--- src/rtl/pezaris_seq_mult.sv ---
`default_nettype none
// ============================================================================
// Module   : pezaris_seq_mult
// Brief    : Sequential two's-complement multiplier, one partial-product row
//            per clock; the top multiplier row has negative weight (Pezaris).
//            Optional macro PEZARIS_UNSIGNED_MODE_EN adds a tc_mode input
//            selecting signed (1) or unsigned (0) operands.
// Revision : 1.0 - initial release
// ============================================================================
module pezaris_seq_mult #(
    parameter int WIDTH = 8
) (
    input  logic                 clk,
    input  logic                 rst_n,
    input  logic                 in_valid,
    output logic                 in_ready,
    input  logic [WIDTH-1:0]     a,
    input  logic [WIDTH-1:0]     b,
`ifdef PEZARIS_UNSIGNED_MODE_EN
    input  logic                 tc_mode,
`endif
    output logic                 out_valid,
    input  logic                 out_ready,
    output logic [2*WIDTH-1:0]   p
);

    localparam int CNT_W = $clog2(WIDTH);
    localparam logic [CNT_W-1:0] c_last_row = CNT_W'(WIDTH - 1);

    typedef enum logic [1:0] {
        IDLE  = 2'd0,
        ACCUM = 2'd1,
        DONE  = 2'd2
    } state_t;

    state_t               r_state;
    state_t               w_state_nxt;
    logic [WIDTH-1:0]     r_a;
    logic [WIDTH-1:0]     r_b;
    logic [2*WIDTH-1:0]   r_acc;
    logic [2*WIDTH-1:0]   r_p;
    logic [CNT_W-1:0]     r_cnt;

    logic                 w_signed;
    logic                 w_last_row;
    logic [2*WIDTH-1:0]   w_a_ext;
    logic [2*WIDTH-1:0]   w_row;
    logic [2*WIDTH-1:0]   w_acc_nxt;

`ifdef PEZARIS_UNSIGNED_MODE_EN
    logic                 r_tc;
    assign w_signed = r_tc;
`else
    assign w_signed = 1'b1;
`endif

    // Row datapath: the last row is subtracted only for signed operands
    assign w_last_row = (r_cnt == c_last_row);
    assign w_a_ext    = {{WIDTH{w_signed & r_a[WIDTH-1]}}, r_a};
    assign w_row      = w_a_ext << r_cnt;
    assign w_acc_nxt  = !r_b[r_cnt]               ? r_acc :
                        (w_signed && w_last_row)  ? r_acc - w_row :
                                                    r_acc + w_row;

    always_ff @(posedge clk or negedge rst_n) begin
        if (!rst_n) begin
            r_state <= IDLE;
        end else begin
            r_state <= w_state_nxt;
        end
    end

    // Handshake outputs depend on registered state only
    always_comb begin
        w_state_nxt = r_state;
        in_ready    = 1'b0;
        out_valid   = 1'b0;
        case (r_state)
            IDLE: begin
                in_ready = 1'b1;
                if (in_valid) w_state_nxt = ACCUM;
            end
            ACCUM: begin
                if (w_last_row) w_state_nxt = DONE;
            end
            DONE: begin
                out_valid = 1'b1;
                if (out_ready) w_state_nxt = IDLE;
            end
            default: w_state_nxt = IDLE;
        endcase
    end

    always_ff @(posedge clk or negedge rst_n) begin
        if (!rst_n) begin
            r_a   <= '0;
            r_b   <= '0;
            r_acc <= '0;
            r_p   <= '0;
            r_cnt <= '0;
`ifdef PEZARIS_UNSIGNED_MODE_EN
            r_tc  <= 1'b0;
`endif
        end else begin
            case (r_state)
                IDLE: begin
                    if (in_valid) begin
                        r_a   <= a;
                        r_b   <= b;
                        r_acc <= '0;
                        r_cnt <= '0;
`ifdef PEZARIS_UNSIGNED_MODE_EN
                        r_tc  <= tc_mode;
`endif
                    end
                end
                ACCUM: begin
                    r_acc <= w_acc_nxt;
                    r_cnt <= r_cnt + 1'b1;
                    if (w_last_row) r_p <= w_acc_nxt;
                end
                default: ;
            endcase
        end
    end

    assign p = r_p;

endmodule
`default_nettype wire

--- config.mk ---
export PLATFORM = asap7
export DESIGN_NAME = pezaris_seq_mult
export DESIGN_NICKNAME = d
export VERILOG_FILES = /design/src/rtl/pezaris_seq_mult.sv
export SDC_FILE = /design/constraint.sdc
export NUM_CORES = 1
export LEC_CHECK = 0
export ABC_AREA = 1
export BUFFER_PORTS_ARGS = -buffer_cell BUFx2_ASAP7_75t_R
export CAP_MARGIN = 25
export CORE_ASPECT_RATIO = 0.8
export CORE_MARGIN = 1
export CORE_UTILIZATION = 40
export CORNER = WC
export DETAILED_ROUTE_END_ITERATION = 12
export SYNTH_ARGS = -nofsm -noshare
export SYNTH_HDL_FRONTEND = slang
export SYNTH_SLANG_ARGS = --single-unit
export TNS_END_PERCENT = 5
--- constraint.sdc ---
# times in ps, capacitances in fF
create_clock -name clk -period 750 [get_ports clk]
set_input_delay 37.5 -clock clk [delete_from_list [all_inputs] [get_ports clk]]
set_output_delay 37.5 -clock clk [all_outputs]
set_load 5 [all_outputs]
==> run metrics, run 1 <==
layout cell share with drive strength beyond 1=29.4%; CTS Buf Count=5; die span in y=14.2 um; clk slew on worst S/H paths=47 ps; Max-Cap Viols=0; end-of-flow core utilization=49.3%; Setup Crit Path Kind=reg -> reg; register area share after synthesis=between 20% and 30%; Final setup viols=13; die width=17.2 um; WL M2=634 um; arrival time at the worst endpoint=823 ps; CTS tree=done; clock skew=between 7 and 8 ps; routability cong.=around 0.58; full die area=roughly 240 um2; Post-Synthesis Cells=620; most common cell after layout, fill and taps aside=BUFx2; worst-margin pin slew=237 ps; Syn Area/Cell=0.119 um2; Post-synth top flop=DFFASRHQNx1; fin crit share=102%; Warnings, synthesis=1; Iter 0 DRT Violations=140; Root Buffer=BUFx4; # rows=44; FF+latch count, synth=53; RSZ-0062 raised after global routing=yes; area occupied by multi-input gates=46.7 um2; H-tree levels=2; total core area=180 um2; critical path endpoint category=flop; WP data required=~800 ps; # diodes=0; Slew headroom=26.0%; Placed Cells=between 800 and 900; area leader, netlist=DFFASRHQNx1; first-pass GRT wire length=2520 um; Pre-Repair DR Iteration Count=3; fin worst setup slack=-18.5 ps; Yosys top cell area share=27.2%; worst skew pair latency=90 ps; Clock Path Buffers=2; FMAX=about 1.3 GHz; drc violations=0; routed wl M3=723 um; Port Buffers=37; Worst setup SP type=flop; asr flop ratio synth=between 90% and 100%; status=finished, violations left; final wirelength=1490 um; Max Transition Viols Final=0; Synth area leaders=DFFASRHQNx1, NOR2x1, NAND2x1; Min-Delay Path Class=in -> async; # fillers=a little under 1000; Post-Syn Area=74.0 um2; total track usage=7.81%; flop2flop setup slack=-18 ps; Cell Count, Final, Fillers Out=893; Final ANT Viol Nets=0; largest net degree at the start of global routing=34; hpwl dp=1210 um; Area Growth Syn to Fin=20.1%; CP max FO=21; FF/Latch Area=20.1 um2; Final Hold Viols=0; commonest non-fill, non-tap cells in the layout=BUFx2, NOR2x1, NAND2x1; post-layout minimum cycle time=768 ps; drt wl/cell=between 1.5 and 2 um; vias in the first global route=5519; vias=around 5600; Clock Sinks=53; failing checks=negative setup slack; Synth cell types=38; Starting Density=41.0%; GRT overflow=0; Layout Nets=827; drt via density=about 6.3; I/O pin total=38; M4 Wirelength=97 um
-- layer usage --
layer  up-vias  track usage [%]  share of wire, %
M1        2283                -                 -
M2        3122             18.4                43
M3         202             16.0                49
M4          32             1.62               6.5
M5           0             1.64               2.2
M6           0                0                 0
M7           -                0                 0
-- kinds of logic (layout without fill, tap and decap cells) --
| logic type | count (synthesis) | count (layout) | synth area share [%] |
|---|---|---|---|
| other cells | 1 | 53 | 0.0591 |
| simple gates | 232 | 232 | 30.4 |
| flops | 53 | 53 | 27.2 |
| compound gates | 187 | 187 | 27.5 |
| xor+xnor | 20 | 20 | 4.37 |
| fa+ha+maj | 3 | 3 | 0.729 |
| buf+inv | 124 | 257 | 9.79 |
-- synthesized netlist by cell type, drive strengths merged (13+ instances only) --
library cell   n
AND2          19
AO21          54
AOI21         56
BUF           35
DFFASRHQN     53
INV           89
NAND2         91
NAND3         13
NOR2          92
OAI21         53
XOR2          16
-- cell type report --
class	instances	share of cell area, %
sequential	53	22.6
tie	53	2.61
timing repair buffer	161	14.1
inverter	89	4.53
clock buffer	5	0.574
tap	88	2.89
clock inverter	2	0.213
multi-input combinational	442	52.5
-- critical path, stage by stage, from the launching register on --
cell         delay (ps)
DFFASRHQNx1         128
BUFx6f               60
NOR2x1               32
INVx1                22
AOI21x1              31
OAI21x1              33
NAND3x2              35
NOR2x1               33
NAND2x1              36
NAND2x1              20
XOR2x2               48
XOR2x2               55
NAND2x1              20
OAI21x1              42
NAND2x1              31
INVx1                21
OAI21x1              17
NAND2x1              19
AOI21x1              22
AOI21x1              22
-- registers in the layout, indices dropped and copies added (netlist names) --
| signal | cells |
|---|---|
| r_acc | 16 |
| p | 16 |
| r_cnt | 3 |
| r_b | 8 |
| r_state | 2 |
| r_a | 8 |
-- final timing paths --
kind / from / endpoint / cells past startpoint
min in group clk: in_valid / r_acc[0] / 3
hold reg to reg: r_acc[9] / r_acc[9] / 1
max in group asynchronous: rst_n / r_acc[3] / 3
setup / recovery: r_cnt[0] / p[12] / 19
setup reg to reg: r_cnt[0] / p[12] / 19
hold / removal: rst_n / r_acc[14] / 2
-- metrics by stage --
step | instance area, um2 | hold slack (ps) | setup TNS [ps] | worst slack (ps)
after floorplan | 76.5 | 9.25 | -7.54 | -7.54
after global placement | 85.0 | 73.9 | -70.4 | -10.2
after detailed placement | 85.0 | 73.9 | -245 | -23.6
after CTS | 88.9 | 5.06 | -147 | -16.4
after global routing | 88.9 | 6.33 | -643 | -55.0
final | 88.9 | 4.28 | -127 | -18.5
-- timing repair --
action | CTS | global route
endpoints found under the hold margin | 47 | 0
endpoints found under the setup margin | 14 | 20
resized for setup | 7 | 2
pin swaps | 10 | 5
hold buffers | 35 | 0
setup buffers | 6 | 0
Power of run 1 is left out: the tool's default activity adds up to more than one toggle a clock period on the data nets, which glitch-free logic cannot reach.
==> inputs of run 2 (changes only) <==
MAX_ROUTING_LAYER = M5   (was not set)
==> run 2 against run 1 <==
Compared with the run above:
- the run still ends with negative setup slack unresolved
- sequential share of layout area is essentially flat
- first-iteration DRC count shrank 34%
- non-clock buffer count is the same
- cell area grew 0.13%
- clock-buffer cell count is the same
- critical path depth is the same
- critical endpoint unchanged
- hold slack gained 1.3 ps
- setup slack is essentially flat
- clock skew shrank 0.54 ps
- maximum frequency is essentially flat
- core utilization grew 0.065 points
- largest cell class unchanged
==> run metrics, run 2 (synthesized netlist as in run 1, its figures left out) <==
Starting Density=41.0% (unchanged); Clock Sinks=53 (unchanged); Max-Cap Viols=0 (unchanged); Final ANT Viol Nets=0 (unchanged); Iter 0 DRT Violations=93 (-34%); Layout Nets=827 (unchanged); r2r endpoint=p[12]; # rows=44 (unchanged); GR Layer Usage M2=18.7% (+0.29 points); WP data required=805 ps (about the same); full die area=244 um2 (unchanged); hpwl dp=1210 um (+0.23%); total track usage=10.2% (+2.4 points); M4 Wirelength=75 um (-23%); Placement Cell Area=85.0 um2 (unchanged); status=finished, violations left; Setup Crit Path Kind=reg -> reg; Worst setup SP type=flop; flop2flop setup slack=-18 ps (about the same); routability cong.=0.654 (+13%); CTS Buf Count=5 (unchanged); Port Buffers=37 (unchanged); RSZ-0062 raised after global routing=yes; GRT overflow=0 (unchanged); most common cell after layout, fill and taps aside=BUFx2; drt via density=6.31 (about the same); fin crit share=102% (about the same); vias in the first global route=5413 (-1.9%); Top Usage Layer GRT=M2; drc violations=0 (unchanged); end-of-flow core utilization=49.4% (+0.065 points); die span in y=14.2 um (unchanged); Min-Delay Path Class=in -> async; total core area=180 um2 (unchanged); WL M2=658 um (+3.8%); layout cell share with drive strength beyond 1=29.8% (+0.37 points); arrival time at the worst endpoint=824 ps (about the same); critical path endpoint category=flop; M4 Use GR=1.37% (-0.25 points); commonest non-fill, non-tap cells in the layout=BUFx2, NOR2x1, NAND2x1; H-tree levels=2 (unchanged); worst-margin pin slew=238 ps (+1.50 ps); worst skew pair latency=89 ps (about the same); R2R Path Start=r_cnt[0]; Final Hold Viols=0 (unchanged); M3 Use GR=16.2% (+0.23 points); Root Buffer=BUFx4; post-layout minimum cycle time=768 ps (+0.0325 ps); Layout Cell Area excl Fill=89.0 um2 (+0.13%); FMAX=1.30 GHz (about the same); Max Transition Viols Final=0 (unchanged); Final setup viols=13 (unchanged); first-pass GRT wire length=2540 um (+0.99%); Register-to-Register Path Depth=19 (unchanged); Clock Path Buffers=2 (unchanged); Area Growth Syn to Fin=20.3%; largest net degree at the start of global routing=34 (unchanged); CP max FO=21 (unchanged); Pre-Repair DR Iteration Count=3 (unchanged); # diodes=0 (unchanged); I/O pin total=38 (unchanged); Slew headroom=25.5% (-0.47 points); final wirelength=1510 um (+1.4%); # fillers=942 (-3.3%); CTS tree=done; clk slew on worst S/H paths=46 ps (about the same); vias=5638 (-0.018%); die width=17.2 um (unchanged); routed wl M3=745 um (+3.0%); clock skew=7.37 ps (-0.545 ps); failing checks=negative setup slack; drt wl/cell=1.69 um (+1.4%); fin worst setup slack=-18.5 ps (-0.0325 ps)
-- run 2: cell types whose count changed in the layout (fill, tap and decap cells not counted) --
cell     change
NOR2x1       -1
NAND2x2      +1
BUFx2        +1
BUFx3        -1
INVx2        +1
INVx1        -1
NAND2x1      -1
NOR2x2       +1
-- run 2: routing by layer --
| layer | part of all wire (%) | up-vias |
|---|---|---|
| M7 | 0 | - |
| M6 | 0 | 0 |
| M5 | 2.0 | 0 |
| M4 | 5.0 | 33 |
| M3 | 49 | 193 |
| M2 | 44 | 3127 |
| M1 | - | 2285 |
-- run 2: worst max-delay path, cell delays in order, from the launching register on --
cell	delay, ps
DFFASRHQNx1	127
BUFx6f	60
NOR2x1	31
INVx1	22
AOI21x1	30
OAI21x1	33
NAND3x2	35
NOR2x1	33
NAND2x1	36
NAND2x1	20
XOR2x2	49
XOR2x2	55
NAND2x1	21
OAI21x1	41
NAND2x1	30
INVx1	20
OAI21x1	17
NAND2x1	22
AOI21x1	22
AOI21x1	23
-- run 2: per-stage QoR --
step | hold WS (ps) | setup slack (ps) | instances | setup TNS, ps
3_5_place_dp | 74.0 | -29.0 | 845 | -270
2_1_floorplan | 9.25 | -7.54 | 672 | -7.54
4_1_cts | 5.14 | -17.0 | 893 | -118
6_report | 5.61 | -18.5 | 893 | -104
5_1_grt | 5.64 | -51.9 | 893 | -654
3_3_place_gp | 73.9 | -10.3 | 845 | -72.1
-- run 2: worst max path at each step --
stage | startpoint | slack [ps] | depth (start not counted) | to
after floorplan | r_cnt[0] | -8 | 18 | p[9]
after global placement | r_cnt[0] | -10 | 21 | p[12]
after detailed placement | r_cnt[1] | -29 | 18 | p[14]
after CTS | r_cnt[0] | -17 | 20 | p[12]
after global routing | r_cnt[0] | -52 | 21 | p[12]
final | r_cnt[0] | -18 | 19 | p[12]
-- run 2: layout make-up --
class	count	area, um2	share of cell area [%]
multi-input combinational	442	46.8	52.6
sequential	53	20.1	22.6
timing repair buffer	161	12.5	14.0
inverter	89	4.04	4.54
tap	88	2.57	2.88
tie	53	2.32	2.60
clock buffer	5	0.510	0.573
clock inverter	2	0.190	0.213
-- run 2: timing repair --
action | CTS | global route
setup buffers | 6 | 0
endpoints found under the setup margin | 14 | 20
hold buffers | 35 | 0
resized for setup | 9 | 3
hold endpoints to repair | 47 | 0
pin swaps | 17 | 6
Power of run 2 is left out for the same reason.
==> inputs of run 3 (changes only) <==
HOLD_SLACK_MARGIN = 15.0   (was not set)
==> run 3 against run 2 <==
Compared with the run above:
- maximum frequency about the same
- wire length up 0.86%
- sequential share of layout area about the same
- hold slack better by 15 ps
- core utilization up 0.081 points
- non-clock buffer count up 2
- largest cell class unchanged
- global-route usage up 0.071 points
- first-iteration DRC count up 4.3%
- the run still ends with negative setup slack unresolved
==> run metrics, run 3 (synthesized netlist as in run 1, its figures left out) <==
clk slew on worst S/H paths=48 ps (+2 ps); Cell Count, Final, Fillers Out=895 (+0.22%); worst skew pair latency=89 ps (about the same); most common cell after layout, fill and taps aside=BUFx2; worst path bufs/invs=3 (unchanged); I/O pin total=38 (unchanged); full die area=244 um2 (unchanged); end-of-flow core utilization=49.5% (+0.081 points); WP data required=805 ps (about the same); hpwl dp=1210 um (unchanged); Max-Cap Viols=0 (unchanged); Clock Sinks=53 (unchanged); post-layout minimum cycle time=768 ps (-0.333 ps); fin worst setup slack=-18.2 ps (+0.333 ps); CP peak stage delay=127 ps (about the same); # fillers=940 (-0.21%); Port Buffers=37 (unchanged); GR Layer Usage M2=18.8% (+0.10 points); worst-margin pin slew=238 ps (-0.239 ps); status=finished, violations left; drc violations=0 (unchanged); CTS Buf Count=5 (unchanged); Worst path top cell family by delay=simple AND/OR/NAND/NOR gates; FMAX=1.30 GHz (about the same); M3 Use GR=16.4% (+0.15 points); Root Buffer=BUFx4; Pre-Repair DR Iteration Count=3 (unchanged); largest net degree at the start of global routing=34 (unchanged); layout cell share with drive strength beyond 1=30.0% (+0.17 points); slowest stage cell, crit path=DFFASRHQNx1; Area Growth Syn to Fin=20.5%; CTS tree=done; most used cell, CP=NAND2x1; RSZ-0062 raised after global routing=yes; Starting Density=41.0% (unchanged); drt via density=6.30 (-0.19%); Setup Crit Path Kind=reg -> reg; routability cong.=0.654 (unchanged); Worst setup SP type=flop; Placed Cells=845 (unchanged); die width=17.2 um (unchanged); total track usage=10.3% (+0.071 points); Final ANT Viol Nets=0 (unchanged); arrival time at the worst endpoint=823 ps (about the same); total core area=180 um2 (unchanged); Cell Chain, Critical Path=BUFx6f -> NOR2x1 -> INVx1 -> AOI21x1 -> OAI21x1 -> NAND3x2 -> NOR2x1 -> NAND2x1 -> NAND2x1 -> XOR2x2 -> XOR2x2 -> NAND2x1 -> OAI21x1 -> NAND2x1 -> INVx1 -> OAI21x1 -> NAND2x1 -> AOI21x1 -> AOI21x1; clock skew=7.26 ps (-0.108 ps); first-pass GRT wire length=2560 um (+0.55%); Final setup viols=14 (+1); Iter 0 DRT Violations=97 (+4.3%); M4 Use GR=1.37% (unchanged); H-tree levels=2 (unchanged); Clock Path Buffers=2 (unchanged); Final Hold Viols=0 (unchanged); Max Transition Viols Final=0 (unchanged); die span in y=14.2 um (unchanged); final wirelength=1520 um (+0.86%); Layout Nets=829 (+0.24%); Final TNS setup=-106 ps (-1.93 ps); CP max FO=21 (unchanged); Slew headroom=25.6% (+0.075 points); failing checks=negative setup slack; hold slack=20.2 ps (+14.6 ps); Min-Delay Path Class=in -> async; vias=5640 (+0.035%); critical path endpoint category=flop; fin crit share=102% (about the same); Top Usage Layer GRT=M2; # diodes=0 (unchanged); commonest non-fill, non-tap cells in the layout=BUFx2, NOR2x1, NAND2x1; drt wl/cell=1.70 um (+0.64%); # rows=44 (unchanged); vias in the first global route=5419 (+0.11%); GRT overflow=0 (unchanged)
==> run 3: changes by cell type in the layout (fill, tap and decap cells not counted), sizes merged <==
cell / change
BUF: +2
==> run 3: stage by stage <==
step	instance area, um2	setup WS, ps
floorplan	76.5	-7.54
global placement	85.0	-10.3
detailed placement	85.0	-29.0
CTS	89.1	-17.0
global route	89.1	-51.9
finish	89.1	-18.2
==> run 3: worst register-to-register path, delay by kind of cell, from the launching register on <==
kind	cells	stage delay, ps
buf+inv	3	103
compound gates	6	167
xor+xnor	2	104
flops	1	127
simple gates	8	236
==> run 3: metal layers <==
layer	vias to the layer above	wire length, um
M2	3141	664
M7	-	0
M1	2289	-
M5	0	33
M4	37	75
M6	0	0
M3	173	748
==> run 3: path summary, 6_finish.rpt <==
path	cells after the start	end	slack [ps]	from
min in group clk	5	r_state[1]	21	out_ready
min reg2reg	1	r_acc[9]	93	r_acc[9]
max reg2reg	19	p[12]	-18	r_cnt[0]
min	3	r_a[4]	20	rst_n
max	19	p[12]	-18	r_cnt[0]
max in group asynchronous	3	r_acc[5]	651	rst_n
==> run 3: cell type report <==
type	count	area (um2)	share of cell area (%)
flip-flops and latches	53	20.1	22.5
clock inverters	2	0.190	0.213
repair buffers	163	12.6	14.2
multi-input cells	442	46.8	52.5
well taps	88	2.57	2.88
clock buffers	5	0.510	0.572
tie cells	53	2.32	2.60
inverters	89	4.04	4.53
==> run 3: what timing repair did <==
| action | CTS | global route |
|---|---|---|
| setup buffers | 6 | 0 |
| hold buffers | 37 | 0 |
| pin swaps | 17 | 6 |
| endpoints found under the hold margin | 49 | 0 |
| endpoints found under the setup margin | 14 | 20 |
| gates resized for setup | 9 | 3 |
Power of run 3 is left out for the same reason.
